File: config.mk
export PLATFORM = asap7
export DESIGN_NAME = fifo_sync_param
export DESIGN_NICKNAME = d
export VERILOG_FILES = /design/src/rtl/fifo_pkg.sv /design/src/rtl/fifo_mem.sv /design/src/rtl/fifo_sync_param.sv
export SDC_FILE = /design/constraint.sdc
export NUM_CORES = 1
export LEC_CHECK = 0
export ABC_AREA = 1
export BUFFER_PORTS_ARGS = -buffer_cell BUFx2_ASAP7_75t_R
export CORE_MARGIN = 1
export CORE_UTILIZATION = 54
export CORNER = TC
export DETAILED_ROUTE_END_ITERATION = 10
export GPL_TIMING_DRIVEN = 0
export PLACE_DENSITY = 0.76
export SETUP_SLACK_MARGIN = 40.0
export SLEW_MARGIN = 30
export SYNTH_ARGS = -nofsm -noshare
export SYNTH_HDL_FRONTEND = slang
export SYNTH_SLANG_ARGS = --single-unit
File: constraint.sdc
# times in ps, capacitances in fF
create_clock -name Clk -period 700 [get_ports Clk]
set_input_delay 70 -clock Clk [delete_from_list [all_inputs] [get_ports Clk]]
set_output_delay 70 -clock Clk [all_outputs]
set_load 1 [all_outputs]
File: src/rtl/fifo_pkg.sv
// Shared definitions for the synchronous FIFO.
//   DEFAULT_WIDTH / DEFAULT_DEPTH : default data width and entry count
//   clog2()                       : ceiling log2, used to size pointers and the occupancy counter
package fifo_pkg;

    localparam int DEFAULT_WIDTH = 32;
    localparam int DEFAULT_DEPTH = 8;

    // Ceiling log2; clog2(1) = 0, clog2(8) = 3.
    function automatic int clog2(input int value);
        int r;
        int v;
        r = 0;
        v = value - 1;
        while (v > 0) begin
            r = r + 1;
            v = v >> 1;
        end
        return r;
    endfunction

endpackage

File: src/rtl/fifo_mem.sv
// Storage array for the synchronous FIFO: DEPTH x WIDTH, one write port and
// one registered read port.
//   Clk      : clock
//   Rst      : asynchronous active-high reset (clears the read register only)
//   wr_en_i  : write strobe, wr_data_i stored at wr_addr_i
//   rd_en_i  : read strobe, rd_data_o loads entry rd_addr_i, otherwise holds
//   rd_data_o: registered read data
module fifo_mem
    import fifo_pkg::*;
#(
    parameter int WIDTH = DEFAULT_WIDTH,
    parameter int DEPTH = DEFAULT_DEPTH
) (
    input  logic                     Clk,
    input  logic                     Rst,
    input  logic                     wr_en_i,
    input  logic [clog2(DEPTH)-1:0]  wr_addr_i,
    input  logic [WIDTH-1:0]         wr_data_i,
    input  logic                     rd_en_i,
    input  logic [clog2(DEPTH)-1:0]  rd_addr_i,
    output logic [WIDTH-1:0]         rd_data_o
);

    logic [WIDTH-1:0] mem_q [DEPTH];
    logic [WIDTH-1:0] rd_data_q;

    // The array itself is never reset; only the pointers decide what is valid.
    always_ff @(posedge Clk) begin
        if (wr_en_i) begin
            mem_q[wr_addr_i] <= wr_data_i;
        end
    end

    // Reading and writing the same entry in one cycle returns the old contents,
    // which is what keeps order intact when a full FIFO reads and writes together.
    always_ff @(posedge Clk or posedge Rst) begin
        if (Rst) begin
            rd_data_q <= '0;
        end else if (rd_en_i) begin
            rd_data_q <= mem_q[rd_addr_i];
        end
    end

    assign rd_data_o = rd_data_q;

endmodule

File: src/rtl/fifo_sync_param.sv
// Parameterised single-clock FIFO with occupancy count, status and sticky
// error flags. Storage lives in fifo_mem; pointers, count and flags live here.
//   Clk, Rst          : clock, asynchronous active-high reset
//   EN                : global enable, 0 freezes everything (RD, WR, CLR ignored)
//   CLR               : synchronous flush of pointers, count and sticky flags
//   WR, dataIn        : write request and data
//   RD, dataOut       : read request, registered read data (1-cycle latency)
//   EMPTY, FULL, ALMOST_EMPTY, ALMOST_FULL : status derived from COUNT
//   COUNT             : current occupancy, 0..DEPTH
//   OVERFLOW, UNDERFLOW : sticky flags for rejected writes / reads
module fifo_sync_param
    import fifo_pkg::*;
#(
    parameter int WIDTH    = DEFAULT_WIDTH,
    parameter int DEPTH    = DEFAULT_DEPTH,
    parameter int AF_LEVEL = DEPTH - 2,
    parameter int AE_LEVEL = 1
) (
    input  logic                   Clk,
    input  logic                   Rst,
    input  logic                   EN,
    input  logic                   CLR,
    input  logic                   WR,
    input  logic [WIDTH-1:0]       dataIn,
    input  logic                   RD,
    output logic [WIDTH-1:0]       dataOut,
    output logic                   EMPTY,
    output logic                   FULL,
    output logic                   ALMOST_EMPTY,
    output logic                   ALMOST_FULL,
    output logic [clog2(DEPTH):0]  COUNT,
    output logic                   OVERFLOW,
    output logic                   UNDERFLOW
);

    localparam int AW = clog2(DEPTH);
    localparam int CW = AW + 1;

    logic [AW-1:0] wr_ptr_q, wr_ptr_d;
    logic [AW-1:0] rd_ptr_q, rd_ptr_d;
    logic [CW-1:0] count_q, count_d;
    logic          ovf_q, ovf_d;
    logic          udf_q, udf_d;

    logic          empty, full;
    logic          clr_acc, rd_acc, wr_acc;

    assign empty = (count_q == '0);
    assign full  = (count_q == CW'(DEPTH));

    // CLR wins over RD/WR in the same cycle. A read on an empty FIFO is never
    // accepted, so a simultaneous write lands without falling through to
    // dataOut. On a full FIFO a simultaneous read frees the slot the write needs.
    assign clr_acc = EN & CLR;
    assign rd_acc  = EN & ~CLR & RD & ~empty;
    assign wr_acc  = EN & ~CLR & WR & (~full | rd_acc);

    always_comb begin
        wr_ptr_d = wr_ptr_q;
        rd_ptr_d = rd_ptr_q;
        count_d  = count_q;
        ovf_d    = ovf_q;
        udf_d    = udf_q;
        if (clr_acc) begin
            wr_ptr_d = '0;
            rd_ptr_d = '0;
            count_d  = '0;
            ovf_d    = 1'b0;
            udf_d    = 1'b0;
        end else if (EN) begin
            // Pointers are exactly log2(DEPTH) bits, so +1 wraps modulo DEPTH.
            if (wr_acc) begin
                wr_ptr_d = wr_ptr_q + AW'(1);
            end
            if (rd_acc) begin
                rd_ptr_d = rd_ptr_q + AW'(1);
            end
            case ({wr_acc, rd_acc})
                2'b10:   count_d = count_q + CW'(1);
                2'b01:   count_d = count_q - CW'(1);
                default: count_d = count_q;
            endcase
            if (WR && !wr_acc) begin
                ovf_d = 1'b1;
            end
            if (RD && empty) begin
                udf_d = 1'b1;
            end
        end
    end

    always_ff @(posedge Clk or posedge Rst) begin
        if (Rst) begin
            wr_ptr_q <= '0;
            rd_ptr_q <= '0;
            count_q  <= '0;
            ovf_q    <= 1'b0;
            udf_q    <= 1'b0;
        end else begin
            wr_ptr_q <= wr_ptr_d;
            rd_ptr_q <= rd_ptr_d;
            count_q  <= count_d;
            ovf_q    <= ovf_d;
            udf_q    <= udf_d;
        end
    end

    fifo_mem #(
        .WIDTH (WIDTH),
        .DEPTH (DEPTH)
    ) u_mem (
        .Clk       (Clk),
        .Rst       (Rst),
        .wr_en_i   (wr_acc),
        .wr_addr_i (wr_ptr_q),
        .wr_data_i (dataIn),
        .rd_en_i   (rd_acc),
        .rd_addr_i (rd_ptr_q),
        .rd_data_o (dataOut)
    );

    // Status is a pure decode of the registered count, so it follows reset at once.
    assign COUNT        = count_q;
    assign EMPTY        = empty;
    assign FULL         = full;
    assign ALMOST_FULL  = (count_q >= CW'(AF_LEVEL));
    assign ALMOST_EMPTY = (count_q <= CW'(AE_LEVEL));
    assign OVERFLOW     = ovf_q;
    assign UNDERFLOW    = udf_q;

endmodule

==> results.sh, run 1 <==
export IMPL_path_cells="NAND2x1, NOR2x2, BUFx2"
export IMPL_critical_path_class="flip-flop to output port"
export IMPL_peakVddDrop_mv=2.42
export IMPL_min_period_ps=349
export IMPL_die_h_um=22.6
export IMPL_hpwl_um=4440
export IMPL_grt_max_degree=21
export IMPL_wl_um=6440
export IMPL_synthAdderAreaFrac_pct=0
export IMPL_antenna_cells=0
export IMPL_setup_ws_ps=351
export IMPL_tns_ps=0
export IMPL_finalWeightedCongestion=0.633
export IMPL_max_freq_mhz=2860
export IMPL_drive_gt1_share_pct=22.6
export IMPL_ys_types=28
export IMPL_hold_path_class="primary input to flip-flop"
export IMPL_worstPathArrival_ps=279
export IMPL_firstDrtPassIters=3
export IMPL_syn_inst=1805
export IMPL_hold_violations=0
export IMPL_synth_area_per_cell_um2=0.126
export IMPL_ios=80
export IMPL_area_growth_pct=9.92
export IMPL_numCtsBuffers=38
export IMPL_worst_pin_slew_ps=104
export IMPL_clock_root_buffer="BUFx4"
export IMPL_grt_pass1_wl_um=9190
export IMPL_viasPerCell=8.07
export IMPL_run_status="finished clean"
export IMPL_crit_fanout=5
export IMPL_cp_required_ps=630
export IMPL_route_m4_wl_um=945
export IMPL_whs_ps=16.7
export IMPL_clk_pin_slew_worst_paths_ps=16
export IMPL_cts_sinks=300
export IMPL_overflow=0
export IMPL_synth_xor_area_share_pct=0.211
export IMPL_ant_nets=0
export IMPL_maxSlewViolCount=0
export IMPL_start_util_pct=54.9
export IMPL_place_ws_ps=365
export IMPL_synth_comb_area_leader="compound AO/OA/AOI/OAI gates"
export IMPL_fin_crit_sh_pct=49.9
export IMPL_finalSetupViolCount=0
export IMPL_crit_buf_inv=1
export IMPL_synth_seq_area_share_pct=40.0
export IMPL_die_w_um=22.6
export IMPL_cpMaxStageDelayCell="DFFASRHQNx1"
export IMPL_cts_resized=0
export IMPL_synthesis_area_um2=228
export IMPL_drc=0
export IMPL_wl_m2_um=2090
export IMPL_ys_warn_count=1
export IMPL_rows=75
export IMPL_ys_ff_latch=300
export IMPL_cts_tree="built"
export IMPL_utilization_pct=60.3
export IMPL_fin_cells=2153
export IMPL_cp_top_family="flip-flops"
export IMPL_clock_path_buffers=3
export IMPL_io_buffers=79
export IMPL_worstSetupStartpointType="flip-flop"
export IMPL_skew_ps=9.64
export IMPL_critPathCaptureType="output port"
export IMPL_num_vias=17379
export IMPL_clkLatencyLatePin_ps=103
export IMPL_dieArea_um2=509
export IMPL_p_leak_nw=223
export IMPL_power_density_mw_per_mm2=7540
export IMPL_slew_headroom_pct=67.3
export IMPL_ctsHoldBuffers=2
export IMPL_drtIter0Drc=300
export IMPL_max_cap_viol_count=0
export IMPL_core_area_um2=416
export IMPL_yosys_area_share_simple_pct=13.9
export IMPL_fin_nets=2011
export IMPL_grt_usage_pct=15.1
export IMPL_dr_wl_m3_um=3160
export IMPL_h_tree_depth=2
export IMPL_wl_per_cell_um=2.99
export IMPL_postCtsSetupRepairBufs=0
export IMPL_critPathMaxStageDelay_ps=83
export IMPL_dp_cells=2079
export IMPL_grt_pass1_vias=15276
export IMPL_synth_compound_area_share_pct=34.6
export IMPL_rsz0062_at_grt="false"
## final timing paths
| check | to | cells past startpoint | startpoint | slack (ps) |
|---|---|---|---|---|
| max | EMPTY | 3 | COUNT[3]$_DFFE_PP0P_ | 351 |
| max reg2reg | u_mem.mem_q[3][14]$_DFFE_PP_ | 7 | wr_ptr_q[1]$_DFFE_PP0P_ | 355 |
| min in group asynchronous | COUNT[3]$_DFFE_PP0P_ | 4 | Rst | 18 |
| min reg2reg | u_mem.mem_q[5][19]$_DFFE_PP_ | 3 | u_mem.mem_q[5][19]$_DFFE_PP_ | 60 |
| max in group asynchronous | u_mem.rd_data_o[4]$_DFFE_PP0P_ | 5 | Rst | 595 |
| min | COUNT[0]$_DFFE_PP0P_ | 4 | CLR | 17 |
## cells by family (layout without fill, tap and decap cells)
kind of cell    Yosys count  after routing
compound gates          726            726
xor+xnor                  3              3
buf+inv                 427            582
flops                   300            300
other cells               1             44
simple gates            348            348
## flip-flops by register name, summed over array words and instances, names as in the netlist
signal           count
u_mem.mem_q        256
u_mem.rd_data_o     32
COUNT                4
rd_ptr_q             3
wr_ptr_q             3
OVERFLOW             1
UNDERFLOW            1
## area by class of cell
| class | instances | area [um2] |
|---|---|---|
| Tap cell | 150 | 4.37 |
| Buffer | 151 | 13.5 |
| Clock inverter | 3 | 0.510 |
| Multi-Input combinational cell | 1077 | 111 |
| Inverter | 276 | 12.1 |
| Sequential cell | 300 | 91.3 |
| Fill cell | 2254 | 165 |
| Clock buffer | 67 | 9.36 |
| Tie cell | 44 | 1.92 |
| Timing Repair Buffer | 85 | 6.49 |
## worst register-to-register path, stage by stage, from the launching register on
cell,delay (ps)
DFFASRHQNx1,82
INVx1,28
NAND2x1,35
NOR2x1,46
INVx1,38
BUFx2,46
OR3x1,40
NAND2x1,13
## report_power, final
part / switching, W / internal [W]
Sequential: 0.0000710 / 0.000713
Combinational: 0.000382 / 0.000286
Clock: 0.000193 / 0.000245
## cell usage in the layout, fill, tap and decap left out, types with 5 or more instances in the layout
| cell | count |
|---|---|
| OAI21x1 | 454 |
| INVx1 | 272 |
| DFFHQNx1 | 256 |
| BUFx2 | 196 |
| AO21x1 | 133 |
| OA21x2 | 131 |
| NOR2x1 | 105 |
| OR3x1 | 102 |
| NAND2x1 | 57 |
| DFFASRHQNx1 | 44 |
| TIEHIx1 | 44 |
| AND3x1 | 36 |
| BUFx8 | 34 |
| AND4x1 | 32 |
| BUFx6f | 26 |
| BUFx3 | 17 |
| BUFx4 | 14 |
| BUFx4f | 8 |
| AOI21x1 | 7 |
| NAND3x1 | 6 |
| AND2x2 | 5 |
| BUFx10 | 5 |
## cells in the mapped netlist, drive strengths merged
cell	count	area [um2]
XOR2	3	0.481
DFFHQN	256	74.6
INV	276	12.1
DFFASRHQN	44	16.7
OA21	131	13.4
AND3	36	3.15
NOR2	108	9.62
NOR3	1	0.160
OR3	102	8.92
AND2	5	0.437
AO21	133	11.6
AOI211	1	0.175
AOI21	7	0.816
TIEHI	1	0.0437
BUF	151	13.5
NAND2	58	5.13
OAI21	454	53.0
AND4	32	3.27
NAND3	6	0.962
## metrics by stage
stage	cell area (um2)	power [W]
floorplan	230	0.00133
finish	251	0.00189
global route	251	0.00194
detailed placement	241	0.00146
global placement	240	0.00145
CTS	251	0.00189
## metal layers
| metal | track usage, % | part of all wire [%] | vias to the layer above |
|---|---|---|---|
| M1 | - | - | 6243 |
| M2 | 33.5 | 32 | 9530 |
| M3 | 31.3 | 49 | 1383 |
| M4 | 4.96 | 15 | 207 |
| M5 | 3.67 | 3.5 | 8 |
| M6 | 0.0123 | 0.031 | 8 |
| M7 | 0.233 | 0.17 | - |
No activity file was read; power rests on OpenSTA's default activity.
==> run 2, diff against run 1 <==
- PLACE_DENSITY: 0.76 -> 0.78
- clock period: 700 -> 310 ps (I/O delays scaled with it)
==> run 2 against run 1 <==
Compared with the run above:
- non-clock buffer count up 131
- register-to-register slack got worse by 350 ps
- utilization grew 4.9 points
- largest cell class unchanged
==> results.sh, run 2 (synthesized netlist as in run 1, its figures left out) <==
export IMPL_core_area_um2=416
export IMPL_start_util_pct=54.9
export IMPL_worst_pin_slew_ps=107
export IMPL_wl_per_cell_um=2.89
export IMPL_clock_path_buffers=3
export IMPL_power_density_mw_per_mm2=16200
export IMPL_die_w_um=22.6
export IMPL_overflow=0
export IMPL_dr_max_layer_used="M6"
export IMPL_r2r_slack_ps=8
export IMPL_hold_path_class="primary input to flip-flop"
export IMPL_finalWeightedCongestion=0.614
export IMPL_rr_worst_depth=11
export IMPL_die_h_um=22.6
export IMPL_wl_m2_um=2050
export IMPL_crit_fanout=10
export IMPL_mostFrequentLayoutCells="454 x OAI21x1, 267 x INVx1, 256 x DFFHQNx1"
export IMPL_peakVddDrop_mv=5.70
export IMPL_cp_required_ps=403
export IMPL_drtIter0Drc=344
export IMPL_ant_nets=0
export IMPL_clkLatencyLatePin_ps=104
export IMPL_hpwl_um=4410
export IMPL_cts_sinks=300
export IMPL_antenna_cells=0
export IMPL_largest_register="u_mem.mem_q"
export IMPL_fin_nets=2143
export IMPL_power_frac_seq_pct=40.3
export IMPL_skew_ps=9.19
export IMPL_worstPathArrival_ps=395
export IMPL_dieArea_um2=509
export IMPL_clock_root_buffer="BUFx4"
export IMPL_whs_ps=2.51
export IMPL_worstHoldStart="dataIn[12]"
export IMPL_grt_max_degree=19
export IMPL_h_tree_depth=2
export IMPL_route_m4_wl_um=1040
export IMPL_critPathCaptureType="flip-flop"
export IMPL_rsz0062_at_grt="true"
export IMPL_io_buffers=79
export IMPL_largest_reg_flops=256
export IMPL_dr_wl_m3_um=3250
export IMPL_num_vias=18297
export IMPL_cts_tree="built"
export IMPL_max_freq_mhz=3310
export IMPL_numCtsBuffers=38
export IMPL_p_leak_nw=270
export IMPL_critical_path_class="flip-flop to flip-flop"
export IMPL_fin_crit_sh_pct=97.5
export IMPL_drive_gt1_share_pct=27.9
export IMPL_p_switching_w=0.00149
export IMPL_clk_pin_slew_worst_paths_ps=15
export IMPL_hold_violations=0
export IMPL_rows=75
export IMPL_final_common_cell="OAI21x1"
export IMPL_combPwrFrac_pct=38.2
export IMPL_grt_pass1_vias=16132
export IMPL_intPower_w=0.00290
export IMPL_whs_endpoint="u_mem.mem_q[1][12]$_DFFE_PP_"
export IMPL_fin_cells=2282
export IMPL_slew_headroom_pct=66.7
export IMPL_reg2reg_from="COUNT[2]$_DFFE_PP0P_"
export IMPL_swShare_pct=33.9
export IMPL_viasPerCell=8.02
export IMPL_max_cap_viol_count=0
export IMPL_worstSetupStartpointType="flip-flop"
export IMPL_area_growth_pct=18.8
export IMPL_grt_pass1_wl_um=9490
export IMPL_ios=80
export IMPL_finalSetupViolCount=0
export IMPL_min_period_ps=302
export IMPL_pwr_share_clk_pct=21.5
export IMPL_grt_usage_pct=15.4
export IMPL_dp_cells=2079
export IMPL_holdPathStages=4
export IMPL_drc=0
export IMPL_run_status="finished clean"
export IMPL_wl_um=6590
export IMPL_r2r_end="u_mem.mem_q[0][22]$_DFFE_PP_"
export IMPL_maxSlewViolCount=0
export IMPL_firstDrtPassIters=4
## run 2: changes by cell type in the layout (fill, tap and decap cells not counted), sizes merged
cell,delta
BUF,+128
CKINVDC,-1
INV,+1
NAND2,+1
## run 2: metrics by stage
step	instance area, um2	total power (W)	setup WS, ps	TNS, ps	util, %
3_3_place_gp	241	0.00328	-6.92	-48.1	58.0
4_1_cts	267	0.00431	14.8	0	64.2
3_5_place_dp	242	0.00331	-7.28	-106	58.2
5_1_grt	271	0.00450	3.70	0	65.2
2_1_floorplan	231	0.00301	35.5	0	-
6_report	271	0.00438	7.61	0	65.2
## run 2: cell type report
| cell class | count | area (um2) |
|---|---|---|
| Multi-Input combinational cell | 1078 | 112 |
| Tap cell | 150 | 4.37 |
| Inverter | 276 | 12.3 |
| Clock inverter | 3 | 0.219 |
| Buffer | 151 | 19.4 |
| Fill cell | 2132 | 144 |
| Timing Repair Buffer | 216 | 20.8 |
| Tie cell | 44 | 1.92 |
| Sequential cell | 300 | 91.3 |
| Clock buffer | 64 | 8.81 |
## run 2: timing repair
item,4_1_cts,5_1_grt
endpoints found under the setup margin,303,303
hold buffers,70,2
cloned,15,6
pin swaps,14,12
endpoints found under the hold margin,255,6
setup buffers,31,12
resized for setup,145,57
## run 2: worst max-delay path by stage
stage	startpoint	to	slack (ps)	cells after the start
after floorplan	COUNT[3]$_DFFE_PP0P_	u_mem.mem_q[3][7]$_DFFE_PP_	36	8
after global placement	rd_ptr_q[1]$_DFFE_PP0P_	u_mem.rd_data_o[30]$_DFFE_PP0P_	-7	7
after detailed placement	rd_ptr_q[1]$_DFFE_PP0P_	u_mem.rd_data_o[30]$_DFFE_PP0P_	-7	7
after CTS	COUNT[1]$_DFFE_PP0P_	ALMOST_FULL	15	3
after global routing	COUNT[2]$_DFFE_PP0P_	u_mem.mem_q[0][25]$_DFFE_PP_	4	11
final	COUNT[2]$_DFFE_PP0P_	u_mem.mem_q[0][22]$_DFFE_PP_	8	11
## run 2: routing by layer
layer | vias up | GRT usage, %
M4 | 230 | 5.08
M3 | 1532 | 32.3
M6 | 0 | 0
M5 | 8 | 4.11
M1 | 6505 | -
M2 | 10022 | 33.5
M7 | - | 0
## run 2: worst max-delay path: stages, from the launching register on
cell and delay, ps:
DFFASRHQNx1 60, BUFx6f 26, BUFx6f 19, NAND2x2 12
NOR2x2 14, AOI21x1 16, BUFx6f 24, NAND2x2 17
BUFx6f 31, BUFx6f 28, OAI21x1 19, OAI21x1 13
## run 2: power groups by stage
stage | clock, W | sequential, W | combinational [W]
2_1_floorplan | 0 | 0.00178 | 0.00123
3_3_place_gp | 0 | 0.00180 | 0.00148
3_5_place_dp | 0 | 0.00181 | 0.00150
4_1_cts | 0.000935 | 0.00177 | 0.00161
5_1_grt | 0.000976 | 0.00178 | 0.00174
6_report | 0.000942 | 0.00177 | 0.00167
==> run 3, diff against run 2 <==
- CELL_PAD_IN_SITES_DETAIL_PLACEMENT: default -> 0
- CELL_PAD_IN_SITES_GLOBAL_PLACEMENT: default -> 1
- CORE_UTILIZATION: 54 -> 45
- PLACE_DENSITY: 0.78 -> 0.81
- RECOVER_POWER: default -> 100
- SKIP_LAST_GASP: default -> 1
==> run 3 against run 2 <==
Compared with the run above:
- first-iteration DRC count decreased by 14%
- clock power fell by 2.1%
- sequential power about the same
- sequential share of layout area up 0.92 points
- clock skew increased by 2.5 ps
- die area rose by 18%
==> results.sh, run 3 (synthesized netlist as in run 1, its figures left out) <==
export IMPL_peakVddDrop_mv=6.21
export IMPL_largest_register="u_mem.mem_q"
export IMPL_crit_fanout=5
export IMPL_slew_headroom_pct=64.6
export IMPL_path_cells="BUFx2, AND2x2, NAND2x2, OAI21x1, BUFx6f, BUFx6f, BUFx12f, BUFx2, OR3x1, NAND2x1"
export IMPL_largest_reg_flops=256
export IMPL_cpMaxStageDelayCell="DFFASRHQNx1"
export IMPL_worstPathArrival_ps=372
export IMPL_dr_max_layer_used="M7"
export IMPL_drive_gt1_share_pct=25.6
export IMPL_finalWeightedCongestion=0.615
export IMPL_grt_pass1_wl_um=9530
export IMPL_clk_pin_slew_worst_paths_ps=17
export IMPL_fin_nets=2093
export IMPL_finalSetupViolCount=0
export IMPL_drtIter0Drc=295
export IMPL_dp_cells=2095
export IMPL_viasPerCell=7.96
export IMPL_wl_um=6820
export IMPL_overflow=0
export IMPL_cts_sinks=300
export IMPL_wl_m2_um=2500
export IMPL_max_cap_viol_count=0
export IMPL_cp_required_ps=381
export IMPL_total_power_w=0.00431
export IMPL_power_density_mw_per_mm2=16400
export IMPL_final_common_cell="OAI21x1"
export IMPL_hold_violations=0
export IMPL_hold_path_class="primary input to flip-flop"
export IMPL_core_area_um2=503
export IMPL_h_tree_depth=1
export IMPL_utilization_pct=52.4
export IMPL_start_util_pct=45.3
export IMPL_critical_path_class="flip-flop to flip-flop"
export IMPL_critPathCaptureType="flip-flop"
export IMPL_fin_crit_sh_pct=96.9
export IMPL_ant_nets=0
export IMPL_crit_buf_inv=5
export IMPL_cp_top_family="buffers and inverters"
export IMPL_whs_ps=6.64
export IMPL_grt_usage_pct=13.1
export IMPL_worstSetupStartpointType="flip-flop"
export IMPL_cts_tree="built"
export IMPL_r2r_slack_ps=10
export IMPL_drc=0
export IMPL_critPathMaxStageDelay_ps=61
export IMPL_io_buffers=79
export IMPL_rows=83
export IMPL_setup_ws_ps=9.73
export IMPL_mostFrequentLayoutCells="454 x OAI21x1, 269 x INVx1, 256 x DFFHQNx1"
export IMPL_clock_root_buffer="BUFx8"
export IMPL_maxSlewViolCount=0
export IMPL_ios=80
export IMPL_grt_max_degree=25
export IMPL_n_fill_cell=2658
export IMPL_antenna_cells=0
export IMPL_die_w_um=24.5
export IMPL_p_leak_nw=254
export IMPL_run_status="finished clean"
export IMPL_max_freq_mhz=3330
export IMPL_route_m4_wl_um=768
export IMPL_grt_pass1_vias=15111
export IMPL_firstDrtPassIters=4
export IMPL_dr_wl_m3_um=3370
export IMPL_numCtsBuffers=18
export IMPL_hpwl_um=4630
export IMPL_skew_ps=11.7
export IMPL_clock_path_buffers=3
export IMPL_die_h_um=24.5
export IMPL_fin_cells=2233
export IMPL_wl_per_cell_um=3.06
export IMPL_rsz0062_at_grt="true"
export IMPL_min_period_ps=300
export IMPL_dieArea_um2=601
export IMPL_num_vias=17781
export IMPL_area_growth_pct=15.7
export IMPL_place_ws_ps=-20.7
export IMPL_clkLatencyLatePin_ps=93
export IMPL_worst_pin_slew_ps=113
## run 3: tightest hold or removal path, delay by kind of cell
kind / cells / cell delay, ps
AOI/OAI and AO/OA: 1 / 14
buffers and inverters: 2 / 32
and+or+nand+nor: 1 / 32
## run 3: routing by layer
| layer | GRT usage [%] | vias up |
|---|---|---|
| M2 | 30.7 | 10074 |
| M5 | 2.22 | 4 |
| M4 | 2.75 | 139 |
| M3 | 27.6 | 1172 |
| M1 | - | 6390 |
| M7 | 0.111 | - |
| M6 | 0 | 2 |
## run 3: layout make-up
type	instances	area [um2]	area share [%]
multi-input cells	1078	112	42.4
flip-flops and latches	300	91.3	34.6
plain buffers	151	17.4	6.58
repair buffers	186	16.6	6.28
inverters	276	12.2	4.64
clock buffers	27	7.20	2.73
well taps	166	4.84	1.83
tie cells	44	1.92	0.729
clock inverters	5	0.627	0.238
## run 3: worst paths after layout
path,start,endpoint,cells past startpoint
worst max-delay path,COUNT[1]$_DFFE_PP0P_,u_mem.mem_q[3][25]$_DFFE_PP_,10
worst min-delay path,CLR,rd_ptr_q[1]$_DFFE_PP0P_,4
worst max register to register,COUNT[1]$_DFFE_PP0P_,u_mem.mem_q[3][25]$_DFFE_PP_,10
worst min register to register,u_mem.mem_q[1][7]$_DFFE_PP_,u_mem.mem_q[1][7]$_DFFE_PP_,3
max in group asynchronous,Rst,u_mem.rd_data_o[4]$_DFFE_PP0P_,7
min in group asynchronous,Rst,u_mem.rd_data_o[18]$_DFFE_PP0P_,6
## run 3: timing repair
item | 4_1_cts | 5_1_grt
pin swaps | 8 | 7
resized for setup | 139 | 80
endpoints found under the setup margin | 301 | 302
endpoints found under the hold margin | 213 | 2
gates cloned | 11 | 12
hold buffers | 40 | 2
setup buffers | 29 | 12
## run 3: where the power goes
group	switching, W	leakage [nW]	internal (W)
sequential	0.000153	64.2	0.00161
combinational	0.000902	179	0.000731
clock	0.000428	11.6	0.000494
total	0.00148	254	0.00283
## run 3: per-stage QoR
| step | TNS, ps | area (um2) |
|---|---|---|
| finish | 0 | 264 |
| global route | 0 | 264 |
| CTS | 0 | 263 |
| detailed placement | -557 | 242 |
| global placement | -276 | 242 |
| floorplan | 0 | 231 |
